[src/rtl/fifo_enqueue_adapter_pkg.sv]
// Shared types and constants for the FIFO enqueue adapter.
// State encoding and default statistics counter width.
package fifo_enqueue_adapter_pkg;

   typedef enum logic [0:0] {PASS, SKID} enq_state_t;

   localparam int STAT_W = 32;

endpackage

[src/rtl/fifo_enqueue_adapter_sat_counter.sv]
// Enabled up-counter that sticks at all-ones.
// Synchronous active-low reset clears it to zero.
module sat_counter #(
   parameter int WIDTH = 32
) (
   input  logic             clk,
   input  logic             rst,
   input  logic             en,
   output logic [WIDTH-1:0] count
);

   always_ff @(posedge clk) begin
      if (!rst) begin
         count <= '0;
      end else if (en && (count != {WIDTH{1'b1}})) begin
         count <= count + 1'b1;
      end
   end

endmodule

[src/rtl/fifo_enqueue_adapter.sv]
// Producer-side front end for the core FIFO: valid/ready in, push/potential_push out,
// with a one-entry skid so in_ready is a flop. Optional counters under FIFO_ENQ_STATS_EN.
module fifo_enqueue_adapter
   import fifo_enqueue_adapter_pkg::*;
#(
   parameter int DATA_WIDTH = 32,
   parameter int STAT_WIDTH = STAT_W
) (
   input  logic                  clk,
   input  logic                  rst,
   input  logic                  flush,
   input  logic                  in_valid,
   output logic                  in_ready,
   input  logic [DATA_WIDTH-1:0] in_data,
   input  logic                  fifo_full,
   input  logic                  fifo_pop,
   output logic                  fifo_push,
   output logic                  fifo_potential_push,
   output logic [DATA_WIDTH-1:0] fifo_data_in,
   output logic [STAT_WIDTH-1:0] stat_accepted,
   output logic [STAT_WIDTH-1:0] stat_stall
);

   enq_state_t            state;
   enq_state_t            next_state;
   logic [DATA_WIDTH-1:0] skid;
   logic                  can_push;
   logic                  hs;
   logic                  src_valid;
   logic [DATA_WIDTH-1:0] src_data;

   // A pop in the same cycle frees a slot, so full-and-draining still accepts.
   assign can_push = ~fifo_full | fifo_pop;
   assign hs       = in_valid & in_ready;

   always_comb begin
      src_valid  = 1'b0;
      src_data   = in_data;
      next_state = state;
      unique case (state)
         PASS: begin
            src_valid  = hs;
            src_data   = in_data;
            next_state = (hs && !can_push) ? SKID : PASS;
         end
         SKID: begin
            src_valid  = 1'b1;
            src_data   = skid;
            next_state = can_push ? PASS : SKID;
         end
         default: next_state = PASS;
      endcase
      if (flush) begin
         next_state = PASS;
      end
   end

   // Gated by rst so a stale SKID state cannot push while reset is held.
   assign fifo_potential_push = rst & src_valid & can_push;
   assign fifo_push           = fifo_potential_push & ~flush;
   assign fifo_data_in        = src_data;

   always_ff @(posedge clk) begin
      if (!rst) begin
         state    <= PASS;
         in_ready <= 1'b0;
      end else begin
         state    <= next_state;
         in_ready <= (next_state == PASS) & ~flush;
      end
   end

   always_ff @(posedge clk) begin
      if (state == PASS && hs && !can_push && !flush) begin
         skid <= in_data;
      end
   end

`ifdef FIFO_ENQ_STATS_EN
   sat_counter #(.WIDTH(STAT_WIDTH)) u_stat_accepted (
      .clk   (clk),
      .rst   (rst),
      .en    (hs),
      .count (stat_accepted)
   );

   sat_counter #(.WIDTH(STAT_WIDTH)) u_stat_stall (
      .clk   (clk),
      .rst   (rst),
      .en    (state == SKID),
      .count (stat_stall)
   );
`else
   assign stat_accepted = '0;
   assign stat_stall    = '0;
`endif

endmodule

[config.mk]
export PLATFORM = ihp-sg13g2
export DESIGN_NAME = fifo_enqueue_adapter
export DESIGN_NICKNAME = d
export VERILOG_FILES = /design/src/rtl/fifo_enqueue_adapter_pkg.sv /design/src/rtl/fifo_enqueue_adapter_sat_counter.sv /design/src/rtl/fifo_enqueue_adapter.sv
export SDC_FILE = /design/constraint.sdc
export NUM_CORES = 1
export LEC_CHECK = 0
export BUFFER_PORTS_ARGS = -buffer_cell sg13g2_buf_4
export CORE_MARGIN = 24
export CORE_UTILIZATION = 35
export CTS_CLUSTER_DIAMETER = 30
export DETAILED_ROUTE_END_ITERATION = 10
export PLACE_DENSITY = 0.66
export SYNTH_ARGS = -nofsm -noshare
export SYNTH_HDL_FRONTEND = slang
export SYNTH_SLANG_ARGS = --single-unit
[constraint.sdc]
create_clock -name clk -period 2.27 [get_ports clk]
set_input_delay 0.1135 -clock clk [delete_from_list [all_inputs] [get_ports clk]]
set_output_delay 0.1135 -clock clk [all_outputs]
set_load 0.02 [all_outputs]
======== Word level (Yosys, flattened, before mapping) ========
Index checks and enable logic that the tools add are counted.
operators by class
  $add $sub $neg .......................... 0
  $mul .................................... 0
  div/mod/pow operators ................... 0
  order comparisons ....................... 0
  equality and inequality tests ........... 0
  shifts and indexed selects .............. 0
  muxes and demuxes ....................... 6
  bitwise gates (word level) .............. 10
  reductions and logical operators ........ 6
operators by type and width
  cell               count
  $pmux 32 s2        1
  $and 1x1->1        5
  $logic_and 1x1->1  4
  $not 1->1          4
  $pmux 1 s2         2
  $mux 1             3
  $logic_not 1->1    2
  $or 1x1->1         1
word-level totals
  flip-flop bits (word level) ............. 34
  latch bits .............................. 0
  memory bits (writable) .................. 0
  bits in read-only memories .............. 0
  bits of input ports ..................... 38
  output and inout bits ................... 99
  memories kept ........................... 0

======== Logic depth before layout (Yosys ltp) ========
  depth after elaboration ................. 9
  mapped depth ............................ 5
  gate-level depth less buffers ........... 3

======== Worst setup path after synthesis ========
OpenSTA, ideal clock, no wires.
  kind .................................... reg2reg
  start point ............................. reg in_ready
  end point ............................... reg skid[0]
  library setup time ...................... 0.118 ns
  arrival ................................. 0.796 ns
  required time ........................... 2.152 ns
  path slack .............................. 1.356 ns
  cell stages (with the launch flop) ...... 6
  buffers on the path ..................... 2
  clock period less this slack ............ 0.914 ns
  path through ............................ dfrbpq_1 -> nand2_1 -> or4_1 -> buf_8 -> buf_16 -> mux2_1
on the way
  word-level cells in the longest chain between the ends .. 4
RTL lines
  element                         RTL line                    source
  start: declaration              fifo_enqueue_adapter.sv:13  output logic in_ready,
  start signal: assignment        fifo_enqueue_adapter.sv:69  in_ready <= (next_state == PASS) & ~flush;
  $and 1x1->1                     fifo_enqueue_adapter.sv:34  assign hs = in_valid & in_ready;
  $logic_and 1x1->1 (3 in a row)  fifo_enqueue_adapter.sv:74  if (state == PASS && hs && !can_push && !flush) begin
  end signal: assignment          fifo_enqueue_adapter.sv:75  skid <= in_data;
  end: declaration                fifo_enqueue_adapter.sv:26  logic [DATA_WIDTH-1:0] skid;
Every way passes these cells.
A chain may end at the register's enable or synchronous reset.

======== Final worst setup path ========
  start point ............................. reg state
  end point ............................... out fifo_data_in[29]
on the way
  word-level cells in the longest chain between the ends .. 2
RTL lines
  element                   RTL line                    source
  start: declaration        fifo_enqueue_adapter.sv:24  enq_state_t state;
  start signal: assignment  fifo_enqueue_adapter.sv:68  state <= next_state;
  $not 1->1                 fifo_enqueue_adapter.sv:40  unique case (state)
  $pmux 32 s2 (*)           fifo_enqueue_adapter.sv:40
  end: declaration          fifo_enqueue_adapter.sv:19  output logic [DATA_WIDTH-1:0] fifo_data_in,
Every way passes the cells marked *; elsewhere a longest branch is shown, timed or not.

==> summary.md <==
| Metric | Value |
|---|---|
| Largest fanout on the critical path | 8 |
| Residual DRC | 0 |
| Antenna violations before repair | 0 |
| GP Congestion | 0.545 |
| Clock latency of the later-clocked register in the worst-skew pair | 0.23 ns |
| Post-synthesis share of cell area spent on and, or, nand and nor gates | 2.56% |
| Mapped Area | 0.00361 sq mm |
| Deepest clock path buffer count | 2 |
| Clock Pin Slew Worst Setup and Hold Paths | 0.04 ns |
| Top Layer Used | Metal3 |
| Combinational family with the most area after synthesis | multiplexers |
| Die height | 150 um |
| Clk sink count | 34 |
| Clock root cell | buf_4 |
| Total track usage | 4.74% |
| Routed length on Metal4 | 0 um |
| Core Rows | 26 |
| Remaining antenna violation count after routing | 0 |
| Pins over their fanout limit | 0 |
| Fraction of the cycle the final worst path needs | 62.4% |
| Critical Path, Cell by Cell | buf_1 > buf_1 > mux2_1 > buf_4 |
| Worst slew pin tran | 0.236 ns |
| Netlist cell types | 14 |
| Hold path startpoint | fifo_full |
| Flop2flop setup slack | 1.06 ns |
| Sequential standard cell area | 0.00167 sq mm |
| Pin count of the biggest net entering global routing | 9 |
| Post-route insts no fill | 303 |
| Launching element of the worst setup path | state |
| Worst Setup End Kind | primary output |
| # resized after CTS | 0 |
| Total wire length | 7840 um |
| Flip-flop cell with the highest count after synthesis | dfrbpq_1 |
| Synth area leader | dfrbpq_1 |
| Average cell area after synthesis | 19.7 sq um |
| Vias | 1,223 |
| Final HPWL from detailed placement | 6880 um |
| Hold bufs inserted after CTS | 0 |
| Number of search-and-repair iterations in the first detailed-routing pass | 2 |
| Area Growth Syn to Fin | 36.0% |
| Worst setup SP type | register |
| Seq/Total Area, Yosys | 46.1% |
| Fraction of final layout cells sized beyond drive strength 1 | 27.1% |
| Pwr/cell area | 308 mW/mm^2 |
| Inst Count DP | 288 |
| CTS tree | built |
| Core footprint | 0.00995 sq mm |
| Cell type with the highest occurrence count on the critical path | buf_1 |
| Combined area of the multi-input logic cells | 0.00126 sq mm |
| Most used standard cell by instance count after synthesis | buf_1 |
| Final Max Slew Viols | 0 |
| Effective utilization at floorplan | 36.3% |
| Type of the worst setup path | register to primary output |
| MaxCap Viol Count | 0 |
| Die outline width | 150 um |
| Status | completed |
| CP Data Required Time | 2.16 ns |
| Number of vias per cell | 4.04 |
| Total global routing overflow | 0 |
| Sum of negative setup slack | 0 ns |
| #FFs+latches synth | 34 |
| Cell types with the highest counts after synthesis | 67 x buf_1, 64 x mux2_1, 34 x dfrbpq_1 |
| Peak clock frequency supported by timing | 706 MHz |
| Die Area | 0.0224 sq mm |
| Drt wl/cell | 25.9 um |
| Peak per-stage delay on the critical path | 0.27 ns |
| Final Hold Fails | 0 |
| Final setup viols | 0 |
| Worst Skew | 0.00136 ns |
| Shortest clock period the worst path allows after layout | 1.42 ns |
| Cell at the slowest stage of the critical path | buf_1 |
| Count of warnings emitted by yosys | 1 |
| Vias in the first global route | 1,479 |
| Layout net count | 337 |
| Initial detailed-routing violation count | 52 |
| Yosys top cell area share | 46.1% |
| # fillers | 587 |
| Sum of Metal3 wire segment lengths after detailed routing | 3690 um |
| Fraction of synthesized cell area in xor and xnor cells | 0% |
| Cell types with the largest area share after synthesis | dfrbpq_1 46%, mux2_1 32%, buf_1 13%, buf_16 3.8%, buf_8 1.3% |
| Number of buffers created by CTS | 9 |
| Buffer count from post-CTS setup fixing | 0 |
| # IOs | 137 |
| Routed Metal2 length | 4160 um |
| Crit path arrival time | 1.30 ns |
| Inserted tap cell count | 0 |
| H-tree depth | 3 |
| Class of the most critical hold timing path | input port to register |
| Leak Pwr | 0.344 uW |
| Portion of netlist area occupied by mux cells | 32.1% |
| Number of inserted diodes | 0 |
| Port-buffer cells | 72 |
| Largest vdd supply drop | 1.87 mV |
| Worst slew margin relative to its limit | 90.6% |
| Placed Area | 0.00475 sq mm |
| Number of instances in the synthesized netlist | 183 |
| Wire length of the first global-routing pass | 10,800 um |
| Launching point of the worst reg2reg path | state |
| RSZ-0062 raised after global routing | no |
| Area fraction in compound gates after synthesis | 0.251% |
| Cell area after layout | 0.00491 sq mm |
power by group:
part	switching [uW]	total, uW	internal [uW]
Combinational	110	233	123
Sequential	33.6	984	950
Clock	145	298	153
state kept, by name, indices dropped and copies added, names as in the netlist:
signal / flops
skid: 32
in_ready: 1
state: 1
placed cells by master, fill, tap and decap left out, drive strengths merged:
master,netlist,final
a21oi,1,1
buf,72,90
dfrbpq,34,34
inv,0,6
mux2,64,64
nand2,2,2
nand2b,2,2
nor2,3,3
nor3,2,2
or4,1,1
tiehi,1,34
tielo,1,64
layout make-up:
| cell class | instances | area share [%] |
|---|---|---|
| sequential | 34 | 33.9 |
| timing repair buffer | 81 | 22.6 |
| tie | 98 | 14.5 |
| clock inverter | 6 | 0.665 |
| clock buffer | 9 | 2.66 |
| multi-input combinational | 75 | 25.7 |
kinds of logic after synthesis:
family,after synthesis
multiplexers,64
buffers and inverters,72
flip-flops,34
other,2
AND/OR/NAND/NOR,10
AO/OA/AOI/OAI,1
layer usage:
metal | global-route usage [%] | vias up
Metal1 | - | 720
Metal2 | 10.6 | 503
Metal3 | 8.52 | 0
Metal4 | 0 | 0
Metal5 | 0 | -
stage by stage:
stage | setup slack (ns) | hold WS, ns | power (uW) | util, %
6_report | 0.854 | 0.0571 | 1520 | 49.4
5_1_grt | 0.715 | 0.0365 | 1590 | 49.4
4_1_cts | 0.811 | 0.0444 | 1520 | 49.4
3_5_place_dp | 1.03 | 0.294 | 1220 | 47.7
3_3_place_gp | 1.04 | 0.291 | 1220 | 47.7
2_1_floorplan | 1.36 | 0.211 | 1150 | -
critical path, delay by kind of cell, from the launching register on:
kind,cells,cell delay (ns)
DFF,1,0.25
muxes,1,0.22
buffers and inverters,3,0.60
worst paths after layout:
check	endpoint	depth (start not counted)
hold reg to reg	skid[18]	1
setup / recovery	fifo_data_in[29]	4
setup reg to reg	skid[1]	4
hold / removal	state	3
Power figures use the tool's default switching activity.
